<file path="config.mk">
export PLATFORM = asap7
export DESIGN_NAME = mips_mc_control
export DESIGN_NICKNAME = d
export VERILOG_FILES = /design/src/rtl/mips_ctrl_pkg.sv /design/src/rtl/mips_ctrl_outdec.sv /design/src/rtl/mips_mc_control.sv
export SDC_FILE = /design/constraint.sdc
export NUM_CORES = 1
export LEC_CHECK = 0
export ABC_AREA = 1
export BUFFER_PORTS_ARGS = -buffer_cell BUFx4_ASAP7_75t_R
export CAP_MARGIN = 25
export CORE_UTILIZATION = 55
export CORNER = WC
export CTS_CLUSTER_DIAMETER = 8
export DETAILED_ROUTE_END_ITERATION = 7
export GPL_ROUTABILITY_DRIVEN = 0
export PLACE_DENSITY_LB_ADDON = 0.05
export SYNTH_ARGS = -nofsm -noshare
export SYNTH_HDL_FRONTEND = slang
export SYNTH_HIERARCHICAL = 1
export SYNTH_MINIMUM_KEEP_SIZE = 0
export SYNTH_SLANG_ARGS = --single-unit
</file>
<file path="constraint.sdc">
# times in ps, capacitances in fF
create_clock -name clk -period 780 [get_ports clk]
set_clock_uncertainty 20 [all_clocks]
set_input_delay 78 -clock clk [delete_from_list [all_inputs] [get_ports clk]]
set_output_delay 78 -clock clk [all_outputs]
set_load 5 [all_outputs]
</file>
<file path="src/rtl/mips_ctrl_pkg.sv">
// Shared encodings for the multicycle MIPS control path: opcodes, FSM state codes,
// mux selects and the control word consumed by the datapath.
package mips_ctrl_pkg;

    typedef enum logic [3:0] {
        S_FETCH    = 4'd0,
        S_DECODE   = 4'd1,
        S_MEM_ADDR = 4'd2,
        S_MEM_RD   = 4'd3,
        S_WB_MEM   = 4'd4,
        S_MEM_WR   = 4'd5,
        S_EXEC_R   = 4'd6,
        S_WB_R     = 4'd7,
        S_BRANCH   = 4'd8,
        S_JUMP     = 4'd9,
        S_EXEC_I   = 4'd10,
        S_WB_I     = 4'd11,
        S_JR       = 4'd12
    } state_t;

    localparam logic [5:0] OP_RTYPE = 6'b000000;
    localparam logic [5:0] OP_LW    = 6'b100011;
    localparam logic [5:0] OP_SW    = 6'b101011;
    localparam logic [5:0] OP_BEQ   = 6'b000100;
    localparam logic [5:0] OP_J     = 6'b000010;
    localparam logic [5:0] OP_ADDI  = 6'b001000;
    localparam logic [5:0] FN_JR    = 6'b001000;

    typedef enum logic [1:0] {
        PCSRC_ALU    = 2'b00,  // PC + 4 straight from the ALU
        PCSRC_ALUOUT = 2'b01,  // branch target latched in ALUOut
        PCSRC_JUMP   = 2'b10,
        PCSRC_REG    = 2'b11
    } pc_src_t;

    typedef enum logic [1:0] {
        SRCB_REG   = 2'b00,
        SRCB_FOUR  = 2'b01,
        SRCB_IMM   = 2'b10,
        SRCB_SHIFT = 2'b11
    } alu_src_b_t;

    typedef enum logic [1:0] {
        ALUOP_ADD   = 2'b00,
        ALUOP_SUB   = 2'b01,
        ALUOP_FUNCT = 2'b10
    } alu_op_t;

    localparam logic [1:0] REGDST_RT    = 2'b00;
    localparam logic [1:0] REGDST_RD    = 2'b01;
    localparam logic [1:0] MEMTOREG_ALU = 2'b00;
    localparam logic [1:0] MEMTOREG_MEM = 2'b01;

    typedef struct packed {
        logic       pc_write;
        logic       pc_write_cond;
        logic       i_or_d;
        logic       mem_read;
        logic       mem_write;
        logic       ir_write;
        logic       alu_src_a;
        logic       reg_write;
        pc_src_t    pc_source;
        alu_src_b_t alu_src_b;
        alu_op_t    alu_op;
        logic [1:0] reg_dst;
        logic [1:0] mem_to_reg;
    } ctrl_t;

    // Unsupported opcodes map to FETCH, which no legal instruction targets from DECODE.
    function automatic state_t decode_target(input logic [5:0] opcode, input logic [5:0] funct);
        state_t tgt;
        case (opcode)
            OP_RTYPE:     tgt = (funct == FN_JR) ? S_JR : S_EXEC_R;
            OP_LW, OP_SW: tgt = S_MEM_ADDR;
            OP_BEQ:       tgt = S_BRANCH;
            OP_J:         tgt = S_JUMP;
            OP_ADDI:      tgt = S_EXEC_I;
            default:      tgt = S_FETCH;
        endcase
        return tgt;
    endfunction

endpackage

</file>
<file path="src/rtl/mips_ctrl_outdec.sv">
// Moore output decode: maps the current FSM state to the raw control word.
module mips_ctrl_outdec
    import mips_ctrl_pkg::*;
(
    input  state_t state,
    output ctrl_t  ctrl
);

    always_comb begin
        // NOTE: every field gets a default before the case so no state can infer a latch.
        ctrl = '0;
        case (state)
            S_FETCH: begin
                ctrl.mem_read  = 1'b1;
                ctrl.ir_write  = 1'b1;
                ctrl.pc_write  = 1'b1;
                ctrl.alu_src_b = SRCB_FOUR;
            end
            S_DECODE:   ctrl.alu_src_b = SRCB_SHIFT;
            S_MEM_ADDR: begin
                ctrl.alu_src_a = 1'b1;
                ctrl.alu_src_b = SRCB_IMM;
            end
            S_MEM_RD: begin
                ctrl.mem_read = 1'b1;
                ctrl.i_or_d   = 1'b1;
            end
            S_WB_MEM: begin
                ctrl.reg_write  = 1'b1;
                ctrl.mem_to_reg = MEMTOREG_MEM;
            end
            S_MEM_WR: begin
                ctrl.mem_write = 1'b1;
                ctrl.i_or_d    = 1'b1;
            end
            S_EXEC_R: begin
                ctrl.alu_src_a = 1'b1;
                ctrl.alu_op    = ALUOP_FUNCT;
            end
            S_WB_R: begin
                ctrl.reg_write = 1'b1;
                ctrl.reg_dst   = REGDST_RD;
            end
            S_BRANCH: begin
                ctrl.alu_src_a     = 1'b1;
                ctrl.alu_op        = ALUOP_SUB;
                ctrl.pc_write_cond = 1'b1;
                ctrl.pc_source     = PCSRC_ALUOUT;
            end
            S_JUMP: begin
                ctrl.pc_write  = 1'b1;
                ctrl.pc_source = PCSRC_JUMP;
            end
            S_EXEC_I: begin
                ctrl.alu_src_a = 1'b1;
                ctrl.alu_src_b = SRCB_IMM;
            end
            S_WB_I: ctrl.reg_write = 1'b1;
            S_JR: begin
                ctrl.pc_write  = 1'b1;
                ctrl.pc_source = PCSRC_REG;
            end
            default: ;
        endcase
    end

endmodule

</file>
<file path="src/rtl/mips_mc_control.sv">
// Multicycle MIPS main control FSM: state register, next-state logic, and the
// handshake/reset gating applied on top of the Moore control word.
module mips_mc_control
    import mips_ctrl_pkg::*;
#(
    parameter bit HAS_HANDSHAKE = 1'b1
) (
    input  logic       clk,
    input  logic       rst_n,
    input  logic [5:0] opcode,
    input  logic [5:0] funct,
    input  logic       mem_ready,
    output logic       pc_write,
    output logic       pc_write_cond,
    output logic       i_or_d,
    output logic       mem_read,
    output logic       mem_write,
    output logic       ir_write,
    output logic       alu_src_a,
    output logic       reg_write,
    output logic       illegal_op,
    output logic [1:0] pc_source,
    output logic [1:0] alu_src_b,
    output logic [1:0] alu_op,
    output logic [1:0] reg_dst,
    output logic [1:0] mem_to_reg,
    output logic [3:0] state
);

    state_t state_q, state_d;
    ctrl_t  ctrl;
    logic   ready;
    logic   illegal;
    logic   fetch_ok;

    assign ready = HAS_HANDSHAKE ? mem_ready : 1'b1;

    // opcode/funct are only looked at in DECODE and MEM_ADDR.
    always_comb begin
        state_d = S_FETCH;
        illegal = 1'b0;
        case (state_q)
            S_FETCH:    state_d = ready ? S_DECODE : S_FETCH;
            S_DECODE: begin
                state_d = decode_target(opcode, funct);
                illegal = (state_d == S_FETCH);
            end
            S_MEM_ADDR: state_d = (opcode == OP_LW) ? S_MEM_RD : S_MEM_WR;
            S_MEM_RD:   state_d = ready ? S_WB_MEM : S_MEM_RD;
            S_MEM_WR:   state_d = ready ? S_FETCH : S_MEM_WR;
            S_EXEC_R:   state_d = S_WB_R;
            S_EXEC_I:   state_d = S_WB_I;
            default:    state_d = S_FETCH;
        endcase
    end

    // NOTE: reset is sampled on the clock edge only, and state updates use <= so every
    // reader sees the pre-edge value.
    always_ff @(posedge clk) begin
        if (!rst_n) state_q <= S_FETCH;
        else        state_q <= state_d;
    end

    mips_ctrl_outdec u_outdec (
        .state (state_q),
        .ctrl  (ctrl)
    );

    // The fetch only commits PC and IR once memory has delivered the word.
    assign fetch_ok = (state_q != S_FETCH) || ready;

    assign pc_write      = rst_n & ctrl.pc_write & fetch_ok;
    assign ir_write      = rst_n & ctrl.ir_write & fetch_ok;
    assign pc_write_cond = rst_n & ctrl.pc_write_cond;
    assign mem_read      = rst_n & ctrl.mem_read;
    assign mem_write     = rst_n & ctrl.mem_write;
    assign reg_write     = rst_n & ctrl.reg_write;
    assign illegal_op    = rst_n & illegal;
    assign i_or_d        = ctrl.i_or_d;
    assign alu_src_a     = ctrl.alu_src_a;
    assign pc_source     = ctrl.pc_source;
    assign alu_src_b     = ctrl.alu_src_b;
    assign alu_op        = ctrl.alu_op;
    assign reg_dst       = ctrl.reg_dst;
    assign mem_to_reg    = ctrl.mem_to_reg;
    assign state         = state_q;

endmodule

</file>
<file path="asap7_excerpts/config.mk">
# Excerpt of asap7/config.mk
# The design's config.mk overrides what is set with ?=.
export DONT_USE_CELLS          = *x1p*_ASAP7* *xp*_ASAP7*
export DONT_USE_CELLS          += SDF* ICG*
export MIN_ROUTING_LAYER       ?= M2
export MIN_CLK_ROUTING_LAYER   ?= M4
export MAX_ROUTING_LAYER       ?= M7
</file>
<file path="asap7_excerpts/tech.lef">
# Excerpt of asap7/lef/asap7_tech_1x_201209.lef
LAYER M2
  TYPE ROUTING ;
  DIRECTION HORIZONTAL ;
  WIDTH 0.018 ;
  PITCH 0.045 0.036 ;
END M2
LAYER M3
  TYPE ROUTING ;
  DIRECTION VERTICAL ;
  PITCH 0.036 ;
  WIDTH 0.018 ;
END M3
LAYER M4
  TYPE ROUTING ;
  DIRECTION HORIZONTAL ;
  PITCH 0.048 ;
  WIDTH 0.024 ;
END M4
LAYER M5
  TYPE ROUTING ;
  DIRECTION VERTICAL ;
  PITCH 0.048 ;
  WIDTH 0.024 ;
END M5
LAYER M6
  TYPE ROUTING ;
  DIRECTION HORIZONTAL ;
  PITCH 0.064 ;
  WIDTH 0.032 ;
END M6
LAYER M7
  TYPE ROUTING ;
  DIRECTION VERTICAL ;
  PITCH 0.064 ;
  WIDTH 0.032 ;
  TYPE ROUTING ;
  DIRECTION VERTICAL ;
END M7
# Excerpt of asap7/lef/asap7sc7p5t_28_R_1x_220121a.lef
SITE asap7sc7p5t
  CLASS CORE ;
  SIZE 0.054 BY 0.270 ;
END asap7sc7p5t
</file>
<file path="asap7_excerpts/setRC.tcl">
# Excerpt of asap7/setRC.tcl
# kohm/um and fF/um, for estimates until the routed wires are extracted.
set_layer_rc -layer M2 -resistance 4.62311E-02 -capacitance 1.84542E-01
set_layer_rc -layer M3 -resistance 3.63251E-02 -capacitance 1.53955E-01
set_layer_rc -layer M4 -resistance 2.03083E-02 -capacitance 1.89434E-01
set_layer_rc -layer M5 -resistance 1.93005E-02 -capacitance 1.71593E-01
set_layer_rc -layer M6 -resistance 1.18619E-02 -capacitance 1.76146E-01
set_layer_rc -layer M7 -resistance 1.25311E-02 -capacitance 1.47030E-01
set_wire_rc -signal -resistance 3.23151E-02 -capacitance 1.73323E-01
set_wire_rc -clock -resistance 5.13971E-02 -capacitance 1.44549E-01
</file>
<file path="asap7_excerpts/cells.lib">
/* An excerpt, not the whole library; the values are those that the flow read. It holds, for a
   selection of cell families, the type with the most instances after synthesis (run 1). It also
   covers part of the worst setup path after layout (run 1). Some of that path's arcs have their
   delay table, with only the index points near the path's slews and loads. Of an arc's conditions,
   only those that set its delay on the path are kept. Further tables are examples, with their first
   few index points only. All files have the units and conditions of the first. Everything else is
   left out. */
/* asap7/lib/NLDM/asap7sc7p5t_AO_RVT_SS_nldm_211120.lib.gz */
library (asap7sc7p5t_AO_RVT_SS_nldm_211120) {
  delay_model : table_lookup;
  capacitive_load_unit (1,ff);
  leakage_power_unit : "1pW";
  time_unit : "1ps";
  voltage_unit : "1V";
  nom_temperature : 100;
  nom_voltage : 0.63;
  operating_conditions (PVT_0P63V_100C) {
    process : 1;
    temperature : 100;
    voltage : 0.63;
  }
  cell (AOI21x1_ASAP7_75t_R) {
    area : 0.11664;
    leakage_power () {
      value : 1808.77;
    }
    pin (Y) {
      direction : output;
      function : "(!A1 * !B) + (!A2 * !B)";
      max_capacitance : 23.04;
    }
    pin (A1) {
      direction : input;
      capacitance : 1.02945;
      rise_capacitance : 1.02081;
      fall_capacitance : 1.02945;
    }
    pin (A2) {
      direction : input;
      capacitance : 0.885352;
      rise_capacitance : 0.885352;
      fall_capacitance : 0.883103;
    }
    pin (B) {
      direction : input;
      capacitance : 1.06635;
      rise_capacitance : 1.06635;
      fall_capacitance : 1.06424;
    }
  }
}
/* asap7/lib/NLDM/asap7sc7p5t_INVBUF_RVT_SS_nldm_220122.lib.gz */
library (asap7sc7p5t_INVBUF_RVT_SS_nldm_211120) {
  lu_table_template (delay_template_7x7_x1) {
    variable_1 : input_net_transition;
    variable_2 : total_output_net_capacitance;
  }
  cell (BUFx4_ASAP7_75t_R) {
    area : 0.10206;
    pin (Y) {
      direction : output;
      function : "A";
      max_capacitance : 184.32;
      timing () {
        related_pin : "A";
        timing_sense : positive_unate;
        timing_type : combinational;
        cell_fall (delay_template_7x7_x1) {
          index_1 ("10, 20");
          index_2 ("2.88, 5.76");
          values ( \
            "41.3493, 46.899", \
            "44.8485, 50.4083" \
          );
        }
      }
    }
    pin (A) {
      direction : input;
      capacitance : 0.511385;
      rise_capacitance : 0.511385;
      fall_capacitance : 0.510635;
    }
  }
  cell (INVx1_ASAP7_75t_R) {
    area : 0.04374;
    leakage_power () {
      value : 707.158;
    }
    pin (Y) {
      direction : output;
      function : "!A";
      max_capacitance : 46.08;
    }
    pin (A) {
      direction : input;
      capacitance : 0.578766;
      rise_capacitance : 0.578766;
      fall_capacitance : 0.578112;
    }
  }
  cell (INVx2_ASAP7_75t_R) {
    area : 0.05832;
    pin (Y) {
      direction : output;
      function : "!A";
      max_capacitance : 92.16;
      timing () {
        related_pin : "A";
        timing_sense : negative_unate;
        timing_type : combinational;
        cell_rise (delay_template_7x7_x1) {
          index_1 ("40, 80");
          index_2 ("1.44, 2.88");
          values ( \
            "19.1038, 26.0429", \
            "25.2373, 34.8508" \
          );
        }
      }
    }
    pin (A) {
      direction : input;
      capacitance : 1.10936;
      rise_capacitance : 1.10936;
      fall_capacitance : 1.10765;
    }
  }
  cell (INVx4_ASAP7_75t_R) {
    area : 0.08748;
    pin (Y) {
      direction : output;
      function : "!A";
      max_capacitance : 184.32;
      timing () {
        related_pin : "A";
        timing_sense : negative_unate;
        timing_type : combinational;
        cell_fall (delay_template_7x7_x1) {
          index_1 ("40, 80, 160");
          index_2 ("5.76, 11.52");
          values ( \
            "22.9865, 31.6428", \
            "31.2518, 43.417", \
            "42.3885, 59.3723" \
          );
        }
      }
    }
    pin (A) {
      direction : input;
      capacitance : 2.17094;
      rise_capacitance : 2.17094;
      fall_capacitance : 2.16903;
    }
  }
}
/* asap7/lib/NLDM/asap7sc7p5t_OA_RVT_SS_nldm_211120.lib.gz */
library (asap7sc7p5t_OA_RVT_SS_nldm_211120) {
  lu_table_template (delay_template_7x7_x1) {
    variable_1 : input_net_transition;
    variable_2 : total_output_net_capacitance;
  }
  cell (OA211x2_ASAP7_75t_R) {
    area : 0.11664;
    pin (Y) {
      direction : output;
      function : "(A1 * B * C) + (A2 * B * C)";
      max_capacitance : 92.16;
      timing () {
        related_pin : "C";
        timing_sense : positive_unate;
        timing_type : combinational;
        when : "(A1 * A2 * B)";
        cell_fall (delay_template_7x7_x1) {
          index_1 ("10, 20, 40, 80");
          index_2 ("1.44, 2.88, 5.76");
          values ( \
            "56.8892, 63.1709, 73.0247", \
            "60.2558, 66.5479, 76.3532", \
            "67.6786, 73.9354, 83.786", \
            "82.7357, 88.9136, 98.7675" \
          );
        }
      }
    }
    pin (A1) {
      direction : input;
      capacitance : 0.452518;
      rise_capacitance : 0.450054;
      fall_capacitance : 0.452518;
    }
    pin (A2) {
      direction : input;
      capacitance : 0.481403;
      rise_capacitance : 0.481403;
      fall_capacitance : 0.480953;
    }
    pin (B) {
      direction : input;
      capacitance : 0.364942;
      rise_capacitance : 0.364942;
      fall_capacitance : 0.359935;
    }
    pin (C) {
      direction : input;
      capacitance : 0.375156;
      rise_capacitance : 0.375156;
      fall_capacitance : 0.368269;
    }
  }
}
/* asap7/lib/NLDM/asap7sc7p5t_SEQ_RVT_SS_nldm_220123.lib */
library (asap7sc7p5t_SEQ_RVT_SS_nldm_220123) {
  lu_table_template (delay_template_7x7) {
    variable_1 : input_net_transition;
    variable_2 : total_output_net_capacitance;
  }
  cell (DFFHQNx1_ASAP7_75t_R) {
    area : 0.2916;
    pin (QN) {
      direction : output;
      function : "IQN";
      max_capacitance : 46.08;
      timing () {
        related_pin : "CLK";
        timing_sense : non_unate;
        timing_type : rising_edge;
        cell_rise (delay_template_7x7) {
          index_1 ("5, 10, 20, 40");
          index_2 ("5.76, 11.52");
          values ( \
            "110.158, 148.157", \
            "111.962, 149.964", \
            "115.641, 153.635", \
            "122.435, 160.434" \
          );
        }
      }
    }
    pin (CLK) {
      direction : input;
      capacitance : 0.446638;
      rise_capacitance : 0.446567;
      fall_capacitance : 0.446638;
    }
    pin (D) {
      direction : input;
      capacitance : 0.524726;
      rise_capacitance : 0.524726;
      fall_capacitance : 0.518657;
    }
    ff (IQN,IQNN) {
      clocked_on : "CLK";
      next_state : "!D";
    }
  }
}
/* asap7/lib/NLDM/asap7sc7p5t_SIMPLE_RVT_SS_nldm_211120.lib.gz */
library (asap7sc7p5t_SIMPLE_RVT_SS_nldm_211120) {
  lu_table_template (delay_template_7x7_x1) {
    variable_1 : input_net_transition;
    variable_2 : total_output_net_capacitance;
  }
  power_lut_template (power_template_7x7_x1) {
    variable_1 : input_transition_time;
    variable_2 : total_output_net_capacitance;
  }
  cell (AND2x2_ASAP7_75t_R) {
    area : 0.08748;
    leakage_power () {
      value : 2258.46;
    }
    pin (Y) {
      direction : output;
      function : "(A * B)";
      max_capacitance : 92.16;
    }
    pin (A) {
      direction : input;
      capacitance : 0.447496;
      rise_capacitance : 0.447496;
      fall_capacitance : 0.437154;
    }
    pin (B) {
      direction : input;
      capacitance : 0.490388;
      rise_capacitance : 0.489888;
      fall_capacitance : 0.490388;
    }
  }
  cell (NAND2x1_ASAP7_75t_R) {
    area : 0.08748;
    leakage_power () {
      value : 1019.9;
    }
    pin (Y) {
      direction : output;
      function : "(!A) + (!B)";
      max_capacitance : 46.08;
      timing () {
        related_pin : "A";
        timing_sense : negative_unate;
        timing_type : combinational;
        cell_rise (delay_template_7x7_x1) {
          index_1 ("40, 80");
          index_2 ("0.72, 1.44, 2.88");
          values ( \
            "27.0473, 32.5429, 42.1174", \
            "36.5192, 44.0199, 56.3233" \
          );
        }
      }
      internal_power () {
        related_pin : "B";
        rise_power (power_template_7x7_x1) {
          index_1 ("5, 10");
          index_2 ("0.72, 1.44");
          values ( \
            "0.154834, 0.159677", \
            "0.148475, 0.154539" \
          );
        }
      }
    }
    pin (A) {
      direction : input;
      capacitance : 0.924899;
      rise_capacitance : 0.924899;
      fall_capacitance : 0.89242;
    }
    pin (B) {
      direction : input;
      capacitance : 0.924444;
      rise_capacitance : 0.924352;
      fall_capacitance : 0.924444;
    }
  }
  cell (NOR2x1_ASAP7_75t_R) {
    area : 0.08748;
    leakage_power () {
      value : 1352.53;
    }
    pin (Y) {
      direction : output;
      function : "(!A * !B)";
      max_capacitance : 46.08;
      timing () {
        related_pin : "B";
        timing_sense : negative_unate;
        timing_type : combinational;
        cell_fall (delay_template_7x7_x1) {
          index_1 ("10, 20, 40");
          index_2 ("2.88, 5.76");
          values ( \
            "22.746, 36.7519", \
            "26.4083, 40.5106", \
            "33.9297, 48.0459" \
          );
        }
      }
    }
    pin (A) {
      direction : input;
      capacitance : 0.940205;
      rise_capacitance : 0.913092;
      fall_capacitance : 0.940205;
    }
    pin (B) {
      direction : input;
      capacitance : 0.955654;
      rise_capacitance : 0.955654;
      fall_capacitance : 0.953931;
    }
  }
}
</file>
Yosys cells after proc, flatten, opt, wreduce, memory -nomap -nowiden:

Index checks and enable logic that the tools add are counted.

* input bits: 15
* latch bits: 0
* logic and storage cells: 62
* ROM bits: 0
* memory bits (writable): 0
* bits in registers: 4
* memories: 0

* shifts and indexed selects: 0
* reductions and logical operators: 12
* divide/modulo/power cells: 0
* muxes and demuxes: 22
* bitwise operators: 9
* eq/ne operators: 18
* multipliers: 0
* magnitude comparators: 0
* add/sub/neg operators: 0

Operators with widths (count)
* $pmux W4 S7: 1
* $eq A4 B4 Y1 const B: 5
* $pmux W4 S5: 1
* $eq A4 B3 Y1 const B: 4
* $eq A6 B4 Y1 const B: 2
* $eq A6 B6 Y1 const B: 2
* $mux W1: 12
* $pmux W2 S3: 2
* $and A1 B1 Y1: 9
* $mux W3: 3
* $eq A4 B2 Y1 const B: 2
* $logic_not A4 Y1: 2
* $mux W4: 2
* $reduce_or A2 Y1: 4
* $eq A6 B2 Y1 const B: 1
* $eq A6 B3 Y1 const B: 1
* $logic_not A6 Y1: 1
* $reduce_or A3 Y1: 2
* $eq A4 B1 Y1 const B: 1
* $pmux W2 S2: 1
* $reduce_bool A4 Y1: 1
* $reduce_or A4 Y1: 1
* $logic_or A1 B1 Y1: 1

Longest topological paths before layout:

Gate-level depths: netlist (run 1).

* word-level depth: 7
* depth in mapped cells: 7
* mapped depth without buffers: 6

Cells and area by module:

The synthesis (run 1) kept the hierarchy.

By module, submodules not included
* mips_mc_control: cells each 87, sequential area each 1.166 µm², instances 1, area an instance 10.016 µm²
* mips_ctrl_outdec: cells each 42, sequential area each 0.000 µm², instances 1, area an instance 3.645 µm²

Least setup slack after synthesis (run 1):

Ideal clock, no wire load.

* path kind: register to output
* start point: reg state_q[3], in the netlist state[3]
* end point: out pc_write_cond
* stages on the path, launching flop included: 8
* path buffers: 1
* data arrival time: 370.9 ps
* data required time: 682.0 ps
* path slack: 311.1 ps
* cell sequence: DFFHQNx1 > INVx4 > INVx2 > NOR2x1 > NAND2x1 > INVx1 > BUFx2 > AND2x2

RTL lines
* start: declaration: RTL line mips_mc_control.sv:30 `state_t state_q, state_d;`
* start signal: assignment: RTL line mips_mc_control.sv:61 `else state_q <= state_d;`
* end: declaration: RTL line mips_mc_control.sv:14 `output logic pc_write_cond,`

Use of the excerpt's cells after synthesis (run 1):

Cells by type
* NAND2x1: count 18, area 1.575 µm²
* NOR2x1: count 17, area 1.487 µm²
* INVx1: count 17, area 0.744 µm²
* AND2x2: count 10, area 0.875 µm²
* AOI21x1: count 9, area 1.050 µm²
* DFFHQNx1: count 4, area 1.166 µm²
* INVx4: count 4, area 0.350 µm²
* OA211x2: count 2, area 0.233 µm²
* INVx2: count 2, area 0.117 µm²
* other types (15): count 46, area 6.065 µm²
* all cells: count 129, area 13.661 µm²

Worst setup path after layout (run 1), arc by arc:

Loads are pin plus wire capacitance. Wire resistance can move a delay away from a plain table lookup.

* path kind: register to output
* launch clock arrival: 49.7 ps

Arc by arc
* DFFHQNx1: pins CLK to QN, transitions rise to rise, input wire delay 0.0 ps, input slew 15.0 ps, fanout 4, output load 6.47 fF, cell delay 118.3 ps, arrival at the output 168.0 ps
* INVx4: pins A to Y, transitions rise to fall, input wire delay 0.5 ps, input slew 109.7 ps, fanout 7, output load 7.91 fF, cell delay 40.2 ps, arrival at the output 208.6 ps
* INVx2: pins A to Y, transitions fall to rise, input wire delay 0.8 ps, input slew 47.3 ps, fanout 1, output load 1.06 fF, cell delay 18.2 ps, arrival at the output 227.7 ps
* NOR2x1: pins B to Y, transitions rise to fall, input wire delay 0.1 ps, input slew 20.9 ps, fanout 3, output load 3.27 fF, cell delay 28.4 ps, arrival at the output 256.2 ps
* NAND2x1: pins A to Y, transitions fall to rise, input wire delay 0.5 ps, input slew 46.2 ps, fanout 2, output load 2.43 fF, cell delay 41.1 ps, arrival at the output 297.8 ps
* NAND3x1: pins A to Y, transitions rise to fall, input wire delay 0.2 ps, input slew 50.3 ps, fanout 1, output load 0.43 fF, cell delay 16.9 ps, arrival at the output 314.9 ps
* OA211x2: pins C to Y, transitions fall to fall, input wire delay 0.0 ps, input slew 20.3 ps, fanout 1, output load 0.57 fF, cell delay 56.6 ps, arrival at the output 371.5 ps
* BUFx4: pins A to Y, transitions fall to fall, input wire delay 0.0 ps, input slew 19.9 ps, fanout 1, output load 5.17 fF, cell delay 49.0 ps, arrival at the output 420.6 ps

* data arrival time: 421.0 ps
* data required time: 682.0 ps
* path slack: 261.0 ps

==> out/metrics.json, run 1 <==
{
  "power.static_leakage_uw": 0.267,
  "slew_headroom_pct": 62.2,
  "synth-seq-area-share_pct": 8.54,
  "detail_route.first_pass.iterations": 2,
  "layout_min_cycle_time_ps": 519,
  "synth.top_cell.area_share_pct": 11.5,
  "cap_violations": 0,
  "tns_ps": 0,
  "design.final.nets": 179,
  "area_after_detailed_placement_um2": 17.8,
  "netSwitchingFraction_pct": 42.5,
  "synth_top_cell_by_area": "NAND2x1",
  "insertedDiodeCount": 0,
  "ys_types": 24,
  "detail_route.wirelength.m2_um": 96,
  "timing.hold.worst.class": "in2reg",
  "report.final.hold_viol_count": 0,
  "finish.instance_area_um2": 18.0,
  "grt_usage_pct": 7.10,
  "p_seq_share_pct": 23.1,
  "floorplan.initialDensity_pct": 57.2,
  "status": "complete, no violations",
  "share_comb_of_total_power_pct": 56.3,
  "largest_reg_flops": 4,
  "number_of_sinks_handled_by_clock_tree_synthesis": 4,
  "layout-drive-gt1-share_pct": 46.3,
  "r2r-end": "state[1]$_SDFF_PN0_",
  "port-buffer-count": 35,
  "commonest_non_fill_non_tap_cell_in_the_layout": "BUFx4",
  "hold_path_depth": 4,
  "pin_count_of_the_biggest_net_entering_global_routing": 9,
  "final-seq-area_um2": 1.17,
  "detailroute.wirelength.m4_um": 16,
  "boundaryPins": 38,
  "reg2reg_setup_slack_ps": 445,
  "final.period_utilization_pct": 66.5,
  "max_clock_freq_mhz": 1930,
  "vias": 1087,
  "residual_overflow_from_global_routing": 0,
  "cp_data_required_time_ps": 682,
  "wirelength_um": 265,
  "layout.filler_cells": 154,
  "count_of_warnings_emitted_by_yosys": 33,
  "critical_path.max_fanout": 7,
  "cts_hold_repair.buffers": 0,
  "ys_seq_elements": 4,
  "synth_area_leaders": "NAND2x1, NOR2x1, DFFHQNx1",
  "core.rowCount": 18,
  "critPathArrivalTime_ps": 421,
  "max-vdd-ir-drop_uv": 916,
  "p_int_uw": 13.3,
  "cts_inserted_buffers": 3,
  "routedWlPerCell_um": 1.34,
  "timing.critical_path.from": "state[3]$_SDFF_PN0_",
  "tightestPinTransition_ps": 121,
  "number_of_nets_with_antenna_violations_after_routing": 0,
  "cts_tree": "built",
  "detail_route.vias_per_cell": 5.49,
  "coreArea_um2": 23.9,
  "cts_root_buffer": "BUFx2",
  "cts_buffer_depth": 2,
  "post_synth.cell_area_avg_um2": 0.106,
  "worst_hold_startpoint": "mem_ready",
  "via_count_of_the_first_global_routing_pass": 1098,
  "worstSkewPairLatency_ps": 50,
  "timing.critical_path.from_type": "flop",
  "worst_setup_hold_path_clk_slew_ps": 15,
  "routed-wl-m3_um": 136,
  "r2r.worst_path.cells": 5,
  "power.density_nw_per_um2": 1300,
  "setup_viol": 0,
  "p_sw_uw": 10.0,
  "drtIter0Drc": 26,
  "final.setup.worst_slack_ps": 261,
  "crit-reg2reg-launch": "state[2]$_SDFF_PN0_",
  "ctsResizeCount": 0,
  "dieHeight_um": 6.98,
  "design.die.area_um2": 48.8,
  "cts_post_setup_buffers_inserted": 0,
  "rsz0062_at_grt": "false",
  "synth.cell_area_um2": 13.7,
  "hold-worst-slack_ps": 67.4,
  "dieWidth_um": 6.98,
  "worstHoldEndpoint": "state[0]$_SDFF_PN0_",
  "syn-instance-count": 129,
  "place_worst_setup_slack_ps": 319,
  "place.detailed.hpwl_um": 246,
  "clockPowerShare_pct": 20.6,
  "number_of_pins_exceeding_their_max_slew_limit_in_the_final_report": 0,
  "multi_input_combinational_cell_area_um2": 10.5,
  "final_routed_drc_violation_total": 0,
  "power.total_uw": 23.5,
  "grt_first_pass_wirelength_um": 458,
  "timing.critical_path.to_type": "output port",
  "critical_path_type": "reg2out",
  "area_delta_synth_final_pct": 32.0,
  "top_library_cells_by_usage_in_the_layout_fill_and_taps_aside": "BUFx4, NAND2x1, NOR2x1, INVx1, AND2x2",
  "cts.htree.levels": 1
}
-- cell families (layout without fill, tap and decap cells) --
family,after synthesis,after routing,synth area share (%)
simple gates,68,68,55.5
xor+xnor,1,1,1.28
buf+inv,32,64,14.2
flops,4,4,8.54
compound gates,23,23,20.2
other cells,1,2,0.320
-- synth_stat cells (all sizes together) --
| cell | n |
|---|---|
| INV | 26 |
| NOR2 | 24 |
| NAND2 | 22 |
| AND2 | 10 |
| AOI21 | 9 |
| OAI21 | 8 |
| BUF | 6 |
| NAND3 | 6 |
| DFFHQN | 4 |
| NOR3 | 4 |
| OAI22 | 3 |
| OA211 | 2 |
| OR2 | 2 |
| AO21 | 1 |
| TIELO | 1 |
| XNOR2 | 1 |
-- power groups by stage --
stage                     combinational [uW]  clock [uW]  sequential [uW]
after floorplan                         9.66           0             5.53
after global placement                  13.2           0             5.55
after detailed placement                13.3           0             5.55
after CTS                               13.3        4.89             5.44
after global routing                    13.8        5.22             5.44
final                                   13.2        4.86             5.44
-- how the worst max path moves through the flow --
stage,end,slack [ps]
after detailed placement,pc_write,319
after global placement,pc_write,328
after CTS,pc_write,263
final,pc_write,261
after global routing,pc_write,251
after floorplan,pc_write_cond,311
-- layout make-up --
class	count	share of cell area [%]
flip-flops and latches	4	6.47
clock buffers	3	1.21
repair buffers	35	19.8
tie cells	2	0.485
inverters	26	7.92
multi-input cells	92	58.3
well taps	36	5.82
-- layer usage --
| metal | vias up | share of wire, % | GRT usage, % |
|---|---|---|---|
| M7 | - | 0 | 0 |
| M2 | 546 | 36 | 14.4 |
| M4 | 22 | 6.0 | 1.28 |
| M6 | 0 | 0 | 0 |
| M3 | 64 | 51 | 15.4 |
| M1 | 455 | - | - |
| M5 | 0 | 6.0 | 3.22 |
-- worst max-delay path: stages, from the launching register on --
cell and delay [ps]:
DFFHQNx1 118, INVx4 40, INVx2 18, NOR2x1 28, NAND2x1 41, NAND3x1 17, OA211x2 57, BUFx4 49
-- through the flow --
stage,util [%],instances
floorplan,-,130
finish,75.5,198
detailed placement,74.6,195
global route,75.5,198
CTS,75.5,198
global placement,74.6,195
Power figures use the tool's default switching activity.
==> run 2, diff against run 1 <==
--- a/config.mk
+++ b/config.mk
@@ -8,7 +8,7 @@
 export ABC_AREA = 1
 export BUFFER_PORTS_ARGS = -buffer_cell BUFx4_ASAP7_75t_R
 export CAP_MARGIN = 25
-export CORE_UTILIZATION = 55
+export CORE_UTILIZATION = 46
 export CORNER = WC
 export CTS_CLUSTER_DIAMETER = 8
 export DETAILED_ROUTE_END_ITERATION = 7
==> constraint.sdc (replaced) <==
# times in ps, capacitances in fF
create_clock -name clk -period 476 [get_ports clk]
set_clock_uncertainty 20 [all_clocks]
set_input_delay 47.6 -clock clk [delete_from_list [all_inputs] [get_ports clk]]
set_output_delay 47.6 -clock clk [all_outputs]
set_load 5 [all_outputs]
==> out/metrics.json, run 2 (same netlist as run 1, synthesis figures left out) <==
{
  "setup_viol": {"value": 0, "change": "unchanged"},
  "port-buffer-count": {"value": 35, "change": "unchanged"},
  "max_clock_freq_mhz": 2160,
  "boundaryPins": {"value": 38, "change": "unchanged"},
  "residual_overflow_from_global_routing": {"value": 0, "change": "unchanged"},
  "largest_reg_flops": {"value": 4, "change": "unchanged"},
  "cap_violations": {"value": 0, "change": "unchanged"},
  "netSwitchingFraction": {"value": 42.3, "unit": "%", "change": "-0.18 points"},
  "hold-worst-slack": {"value": 36.9, "unit": "ps", "change": "-30.5 ps"},
  "final_routed_drc_violation_total": {"value": 0, "change": "unchanged"},
  "vias": {"value": 1094, "change": "+0.64%"},
  "worstPathCellList": "INVx4 -> NOR2x1 -> NAND2x1 -> NAND3x1 -> OA211x2 -> BUFx4",
  "power.static_leakage": {"value": 0.279, "unit": "uW", "change": "+4.2%"},
  "grt_usage": {"value": 5.93, "unit": "%", "change": "-1.2 points"},
  "power.density": {"value": 2080, "unit": "nW/um2", "change": "+59%"},
  "final.period_utilization_pct": 97.3,
  "cts_buffer_depth": {"value": 2, "change": "unchanged"},
  "p_int": {"value": 22.0, "unit": "uW", "change": "+66%"},
  "status": "complete, no violations",
  "layout-drive-gt1-share": {"value": 49.7, "unit": "%", "change": "+3.4 points"},
  "dieWidth": {"value": 7.45, "unit": "um", "change": "+6.7%"},
  "core.rowCount": {"value": 19, "change": "+1"},
  "cts_root_buffer": "BUFx2",
  "critical_path.max_fanout": {"value": 5, "change": "-2"},
  "cp_data_required_time": {"value": 408, "unit": "ps", "change": "-274 ps"},
  "use_m3": {"value": 11.8, "unit": "%", "change": "-3.5 points"},
  "design.final.nets": {"value": 186, "change": "+3.9%"},
  "max-vdd-ir-drop": {"value": 1160, "unit": "uV", "change": "+26%"},
  "cts.htree.levels": {"value": 1, "change": "unchanged"},
  "number_of_nets_with_antenna_violations_after_routing": {"value": 0, "change": "unchanged"},
  "design.die.area": {"value": 55.5, "unit": "um2", "change": "+14%"},
  "critPathMaxStageDelay": {"value": 114, "unit": "ps", "change": "-4 ps"},
  "slew_headroom": {"value": 75.7, "unit": "%", "change": "+13 points"},
  "cpMaxStageDelayCell": "DFFHQNx2",
  "timing.critical_path.from_type": "flop",
  "number_of_sinks_handled_by_clock_tree_synthesis": {"value": 4, "change": "unchanged"},
  "grt.busiest_layer": "M2",
  "number_of_pins_exceeding_their_max_slew_limit_in_the_final_report": {"value": 0, "change": "unchanged"},
  "detail_route.vias_per_cell": {"value": 5.29, "change": "-3.7%"},
  "p_sw": {"value": 16.4, "unit": "uW", "change": "+64%"},
  "p_seq_share": {"value": 22.5, "unit": "%", "change": "-0.6 points"},
  "final.setup.worst_slack": {"value": 12.7, "unit": "ps", "change": "-248 ps"},
  "drtIter0Drc": {"value": 15, "change": "-42%"},
  "grtUsagem2": {"value": 12.2, "unit": "%", "change": "-2.2 points"},
  "top_library_cells_by_usage_in_the_layout_fill_and_taps_aside": "BUFx4, NAND2x1, NOR2x1, INVx1",
  "globalRoutem4Util": {"value": 0.870, "unit": "%", "change": "-0.41 points"},
  "cts_hold_repair.buffers": {"value": 0, "change": "unchanged"},
  "detail_route.first_pass.iterations": {"value": 2, "change": "unchanged"},
  "tightestPinTransition": {"value": 77.8, "unit": "ps", "change": "-43.1 ps"},
  "place_worst_setup_slack": {"value": 45.8, "unit": "ps", "change": "-273 ps"},
  "cts_tree": "built",
  "clockPowerShare": {"value": 20.4, "unit": "%", "change": "-0.2 points"},
  "pin_count_of_the_biggest_net_entering_global_routing": {"value": 9, "change": "unchanged"},
  "timing.critical_path.to_type": "output port",
  "routedWlPerCell": {"value": 1.25, "unit": "um", "change": "-6.5%"},
  "area_delta_synth_final_pct": 36.4,
  "commonest_non_fill_non_tap_cell_in_the_layout": "BUFx4",
  "insertedDiodeCount": {"value": 0, "change": "unchanged"},
  "cts_inserted_buffers": {"value": 3, "change": "unchanged"},
  "report.final.hold_viol_count": {"value": 0, "change": "unchanged"},
  "critPathArrivalTime": {"value": 396, "unit": "ps", "change": "-25 ps"},
  "worst_setup_hold_path_clk_slew": {"value": 15, "unit": "ps", "change": "about the same"},
  "hold_path_depth": {"value": 3, "change": "-1"},
  "via_count_of_the_first_global_routing_pass": {"value": 1091, "change": "-0.64%"},
  "share_comb_of_total_power": {"value": 57.0, "unit": "%", "change": "+0.7 points"},
  "grt_first_pass_wirelength": {"value": 446, "unit": "um", "change": "-2.6%"},
  "dieHeight": {"value": 7.45, "unit": "um", "change": "+6.7%"},
  "wirelength": {"value": 259, "unit": "um", "change": "-2.3%"},
  "timing.hold.worst.class": "in2reg",
  "place.detailed.hpwl": {"value": 235, "unit": "um", "change": "-4.2%"},
  "layout.filler_cells": {"value": 190, "change": "+23%"},
  "floorplan.initialDensity": {"value": 49.3, "unit": "%", "change": "-7.9 points"},
  "worstSkewPairLatency": {"value": 50, "unit": "ps", "change": "about the same"},
  "r2r.worst_path.cells": {"value": 5, "change": "unchanged"},
  "layout_min_cycle_time_ps": 463,
  "coreArea": {"value": 27.7, "unit": "um2", "change": "+16%"},
  "critical_path_type": "reg2out"
}
run 2: critical path, delay by kind of cell (launching register included):
| family | cells | cell delay (ps) |
|---|---|---|
| simple gates | 3 | 95 |
| buf+inv | 2 | 79 |
| compound gates | 1 | 57 |
| flops | 1 | 114 |
run 2: metrics by stage:
stage | util [%] | instance area (um2) | TNS [ps] | power, uW | instances
floorplan | - | 13.7 | 0 | 24.8 | 130
global placement | 64.8 | 17.9 | 0 | 30.5 | 198
finish | 67.3 | 18.6 | 0 | 38.7 | 207
global route | 67.3 | 18.6 | -0.301 | 40.2 | 207
CTS | 66.5 | 18.4 | 0 | 38.8 | 204
detailed placement | 64.8 | 17.9 | 0 | 30.7 | 198
run 2: power by group through the flow:
stage               Clock (uW)  Combinational (uW)  Sequential (uW)
floorplan                    0                15.7             9.05
global placement             0                21.5             9.05
detailed placement           0                21.6             9.06
CTS                       8.03                21.9             8.78
global route              8.46                23.0             8.71
finish                    7.91                22.1             8.71
run 2: per-layer routing:
metal | vias to the layer above | wire, um
M1 | 468 | -
M2 | 554 | 99
M3 | 52 | 128
M4 | 20 | 13
M5 | 0 | 18
M6 | 0 | 0
M7 | - | 0
run 2: timing repair:
action                     in CTS  in global routing
pin swaps                       0                  1
gates resized for setup         2                  0
setup endpoints to repair       2                  2
setup buffers                   3                  3
run 2: area by class of cell:
cell class                 instances  area [um2]  share of cell area (%)
multi-input combinational         92        10.5                    56.4
timing repair buffer              42        4.08                    21.9
inverter                          26        1.43                    7.67
sequential                         4        1.20                    6.42
tap                               38        1.11                    5.95
clock buffer                       3       0.219                    1.17
tie                                2      0.0875                   0.469
run 2: final timing paths:
path                  startpoint                  end  slack, ps
max          state[3]$_SDFF_PN0_             pc_write         13
min                    opcode[3]  state[2]$_SDFF_PN0_         37
max reg2reg  state[2]$_SDFF_PN0_  state[0]$_SDFF_PN0_        150
min reg2reg  state[0]$_SDFF_PN0_  state[3]$_SDFF_PN0_        158
==> run 3, diff against run 2 <==
--- a/config.mk
+++ b/config.mk
@@ -5,12 +5,12 @@
 export SDC_FILE = /design/constraint.sdc
 export NUM_CORES = 1
 export LEC_CHECK = 0
-export ABC_AREA = 1
 export BUFFER_PORTS_ARGS = -buffer_cell BUFx4_ASAP7_75t_R
 export CAP_MARGIN = 25
-export CORE_UTILIZATION = 46
+export CORE_UTILIZATION = 40
 export CORNER = WC
 export CTS_CLUSTER_DIAMETER = 8
+export CTS_CLUSTER_SIZE = 30
 export DETAILED_ROUTE_END_ITERATION = 7
 export GPL_ROUTABILITY_DRIVEN = 0
 export PLACE_DENSITY_LB_ADDON = 0.05
==> out/metrics.json, run 3 <==
{
  "worst_hold_startpoint": "rst_n",
  "dieWidth": {"value": 7.26, "unit": "um", "change": "-2.6%"},
  "synth-seq-area-share": {"value": 10.6, "unit": "%", "change": "+2.0 points"},
  "ys_seq_elements": {"value": 4, "change": "unchanged"},
  "synth_top_cell_by_area": "DFFHQNx1",
  "timing.critical_path.to_type": "output port",
  "worstPathCellList": "INVx1 -> BUFx2 -> XNOR2x2 -> AO21x1 -> AND2x2 -> BUFx4",
  "worstHoldEndpoint": "state[2]$_SDFF_PN0_",
  "layout.filler_cells": {"value": 178, "change": "-6.3%"},
  "detailroute.wirelength.m4": {"value": 28, "unit": "um", "change": "+120%"},
  "coreArea": {"value": 26.6, "unit": "um2", "change": "-4.0%"},
  "post_layout_util": {"value": 58.2, "unit": "%", "change": "-9.0 points"},
  "syn-instance-count": {"value": 107, "change": "-17%"},
  "synth.top_cells.by_count": "AND2x2, INVx1, AND3x1, AO21x1, OA21x2",
  "number_of_pins_exceeding_their_max_slew_limit_in_the_final_report": {"value": 0, "change": "unchanged"},
  "core.rowCount": {"value": 19, "change": "unchanged"},
  "crit-reg2reg-launch": "state[0]$_SDFF_PN0_",
  "port-buffer-count": {"value": 35, "change": "unchanged"},
  "layout_min_cycle_time": {"value": 473, "unit": "ps", "change": "+9.29 ps"},
  "top_library_cells_by_usage_in_the_layout_fill_and_taps_aside": "BUFx4, INVx1, AND2x2",
  "use_m3": {"value": 11.0, "unit": "%", "change": "-0.79 points"},
  "tightestPinTransition": {"value": 73.5, "unit": "ps", "change": "-4.31 ps"},
  "cts_buffer_depth": {"value": 2, "change": "unchanged"},
  "hold_path_depth": {"value": 3, "change": "unchanged"},
  "commonest_non_fill_non_tap_cell_in_the_layout": "BUFx4",
  "cts_tree": "built",
  "final.setup.worst_slack": {"value": 3.37, "unit": "ps", "change": "-9.29 ps"},
  "routedWlPerCell": {"value": 1.37, "unit": "um", "change": "+9.5%"},
  "cts.htree.levels": {"value": 1, "change": "unchanged"},
  "design.die.area": {"value": 52.6, "unit": "um2", "change": "-5.1%"},
  "timing.critical_path.from_type": "flop",
  "slew_headroom": {"value": 77.0, "unit": "%", "change": "+1.3 points"},
  "synth_area_leaders": "DFFHQNx1, AND2x2, AND3x1",
  "r2r-end": "state[0]$_SDFF_PN0_",
  "tns": {"value": 0, "unit": "ps", "change": "unchanged"},
  "power.static_leakage": {"value": 0.264, "unit": "uW", "change": "-5.1%"},
  "synth.top_cell.area_share": {"value": 10.6, "unit": "%", "change": "-0.97 points"},
  "critPathArrivalTime": {"value": 405, "unit": "ps", "change": "+9 ps"},
  "max_clock_freq": {"value": 2120, "unit": "MHz", "change": "-2.0%"},
  "setup_viol": {"value": 0, "change": "unchanged"},
  "boundaryPins": {"value": 38, "change": "unchanged"},
  "r2r.worst_path.cells": {"value": 5, "change": "unchanged"},
  "ys_types": {"value": 32, "change": "+33%"},
  "multi_input_combinational_cell_area": {"value": 8.12, "unit": "um2", "change": "-23%"},
  "report.final.hold_viol_count": {"value": 0, "change": "unchanged"},
  "crit_buf_inv": {"value": 3, "change": "+1"},
  "wirelength": {"value": 248, "unit": "um", "change": "-4.2%"},
  "worstSkewPairLatency": {"value": 50, "unit": "ps", "change": "about the same"},
  "max-vdd-ir-drop": {"value": 1260, "unit": "uV", "change": "+8.9%"},
  "detail_route.vias_per_cell": {"value": 5.83, "change": "+10%"},
  "timing.hold.worst.class": "in2reg",
  "number_of_sinks_handled_by_clock_tree_synthesis": {"value": 4, "change": "unchanged"},
  "final.period_utilization": {"value": 99.3, "unit": "%", "change": "+2.0 points"},
  "residual_overflow_from_global_routing": {"value": 0, "change": "unchanged"},
  "synth-main-ff-cell": "DFFHQNx1",
  "dieHeight": {"value": 7.26, "unit": "um", "change": "-2.6%"},
  "grt_first_pass_wirelength": {"value": 408, "unit": "um", "change": "-8.5%"},
  "detail_route.first_pass.iterations": {"value": 2, "change": "unchanged"},
  "vias": {"value": 1055, "change": "-3.6%"},
  "place.detailed.instances": {"value": 178, "change": "-10%"},
  "place_worst_setup_slack": {"value": 60.1, "unit": "ps", "change": "+14.3 ps"},
  "area_delta_synth_final_pct": 40.1,
  "via_count_of_the_first_global_routing_pass": {"value": 1031, "change": "-5.5%"},
  "reg2reg_setup_slack": {"value": 103, "unit": "ps", "change": "-46 ps"},
  "grtUsagem2": {"value": 12.3, "unit": "%", "change": "+0.086 points"},
  "number_of_nets_with_antenna_violations_after_routing": {"value": 0, "change": "unchanged"},
  "post_synth.cell_area_avg": {"value": 0.103, "unit": "um2", "change": "-2.5%"},
  "critical_path.top_delay_family": "buffers and inverters",
  "count_of_warnings_emitted_by_yosys": {"value": 33, "change": "unchanged"},
  "critical_path_type": "reg2out",
  "grt.busiest_layer": "M2",
  "design.final.nets": {"value": 160, "change": "-14%"},
  "ys_async_rst_share": {"value": 0, "unit": "%", "change": "unchanged"},
  "cts_inserted_buffers": {"value": 3, "change": "unchanged"},
  "final_routed_drc_violation_total": {"value": 0, "change": "unchanged"},
  "largest_reg_flops": {"value": 4, "change": "unchanged"},
  "final-seq-area": {"value": 1.17, "unit": "um2", "change": "-2.4%"},
  "floorplan.initialDensity": {"value": 41.6, "unit": "%", "change": "-7.8 points"},
  "ctsResizeCount": {"value": 0, "change": "-2"},
  "rsz0062_at_grt": "true",
  "cap_violations": {"value": 0, "change": "unchanged"},
  "place.detailed.hpwl": {"value": 202, "unit": "um", "change": "-14%"},
  "power.density": {"value": 2020, "unit": "nW/um2", "change": "-2.5%"},
  "worst_setup_hold_path_clk_slew": {"value": 16, "unit": "ps", "change": "about the same"},
  "insertedDiodeCount": {"value": 0, "change": "unchanged"},
  "pin_count_of_the_biggest_net_entering_global_routing": {"value": 18, "change": "+9"},
  "power.total": {"value": 31.3, "unit": "uW", "change": "-19%"},
  "synth.cell_area": {"value": 11.1, "unit": "um2", "change": "-19%"},
  "grt_usage": {"value": 6.01, "unit": "%", "change": "+0.081 points"},
  "drtIter0Drc": {"value": 19, "change": "+4"},
  "routed-wl-m3": {"value": 110, "unit": "um", "change": "-14%"},
  "detail_route.wirelength.m2": {"value": 93, "unit": "um", "change": "-6.1%"},
  "cts_root_buffer": "BUFx2",
  "critical_path.max_fanout": {"value": 8, "change": "+3"},
  "cp_data_required_time": {"value": 408, "unit": "ps", "change": "about the same"},
  "status": "complete, no violations",
  "globalRoutem4Util": {"value": 3.09, "unit": "%", "change": "+2.2 points"},
  "critPathMaxStageDelay": {"value": 78, "unit": "ps", "change": "-35 ps"},
  "cpMaxStageDelayCell": "DFFHQNx1",
  "layout-drive-gt1-share": {"value": 57.3, "unit": "%", "change": "+7.6 points"},
  "final_cell_count_no_fill": {"value": 181, "change": "-13%"}
}
-- run 3: logic make-up (layout without fill, tap and decap cells) --
logic type	count (synthesis)	after routing	synth area share, %
other	1	2	0.396
DFF	4	4	10.6
buffers and inverters	24	59	15.6
xor gates and xnor gates	5	5	7.39
and+or+nand+nor	49	49	42.5
AOI/OAI and AO/OA	24	24	23.6
-- run 3: how the worst max path moves through the flow --
stage,from,to,slack (ps),cells after the start
after CTS,state[0]$_SDFF_PN0_,illegal_op,4,5
final,state[0]$_SDFF_PN0_,reg_write,3,6
after global routing,state[0]$_SDFF_PN0_,reg_write,-12,6
after floorplan,state[0]$_SDFF_PN0_,pc_write,24,6
after detailed placement,state[0]$_SDFF_PN0_,reg_write,60,6
after global placement,state[1]$_SDFF_PN0_,illegal_op,64,5
-- run 3: what timing repair did --
action	CTS	global route
hold buffers	0	0
setup buffers	0	0
endpoints found under the setup margin	0	3
-- run 3: per-layer routing --
| metal | part of all wire [%] | vias up |
|---|---|---|
| M7 | 0 | - |
| M6 | 0 | 0 |
| M5 | 6.5 | 0 |
| M4 | 11 | 21 |
| M3 | 44 | 68 |
| M2 | 38 | 528 |
| M1 | - | 438 |
-- run 3: where the power goes --
group | switching, uW | internal [uW]
combinational | 7.10 | 7.68
clock | 3.15 | 4.93
sequential | 0.100 | 8.11
-- run 3: worst min-delay path, cell delays in order --
cell and delay (ps):
BUFx4 40, AND2x2 38, OA21x2 26
-- run 3: final cells by class --
class / instances / share of cell area [%]
multi-input combinational: 78 / 52.4
tap: 38 / 7.16
inverter: 16 / 5.46
clock buffer: 3 / 1.41
timing repair buffer: 40 / 25.4
sequential: 4 / 7.53
tie: 2 / 0.565
-- run 3: stage by stage --
step	area (um2)	hold WS, ps
floorplan	11.1	66.7
global placement	15.3	118
detailed placement	15.3	117
CTS	15.5	61.8
global route	15.5	61.5
finish	15.5	62.7
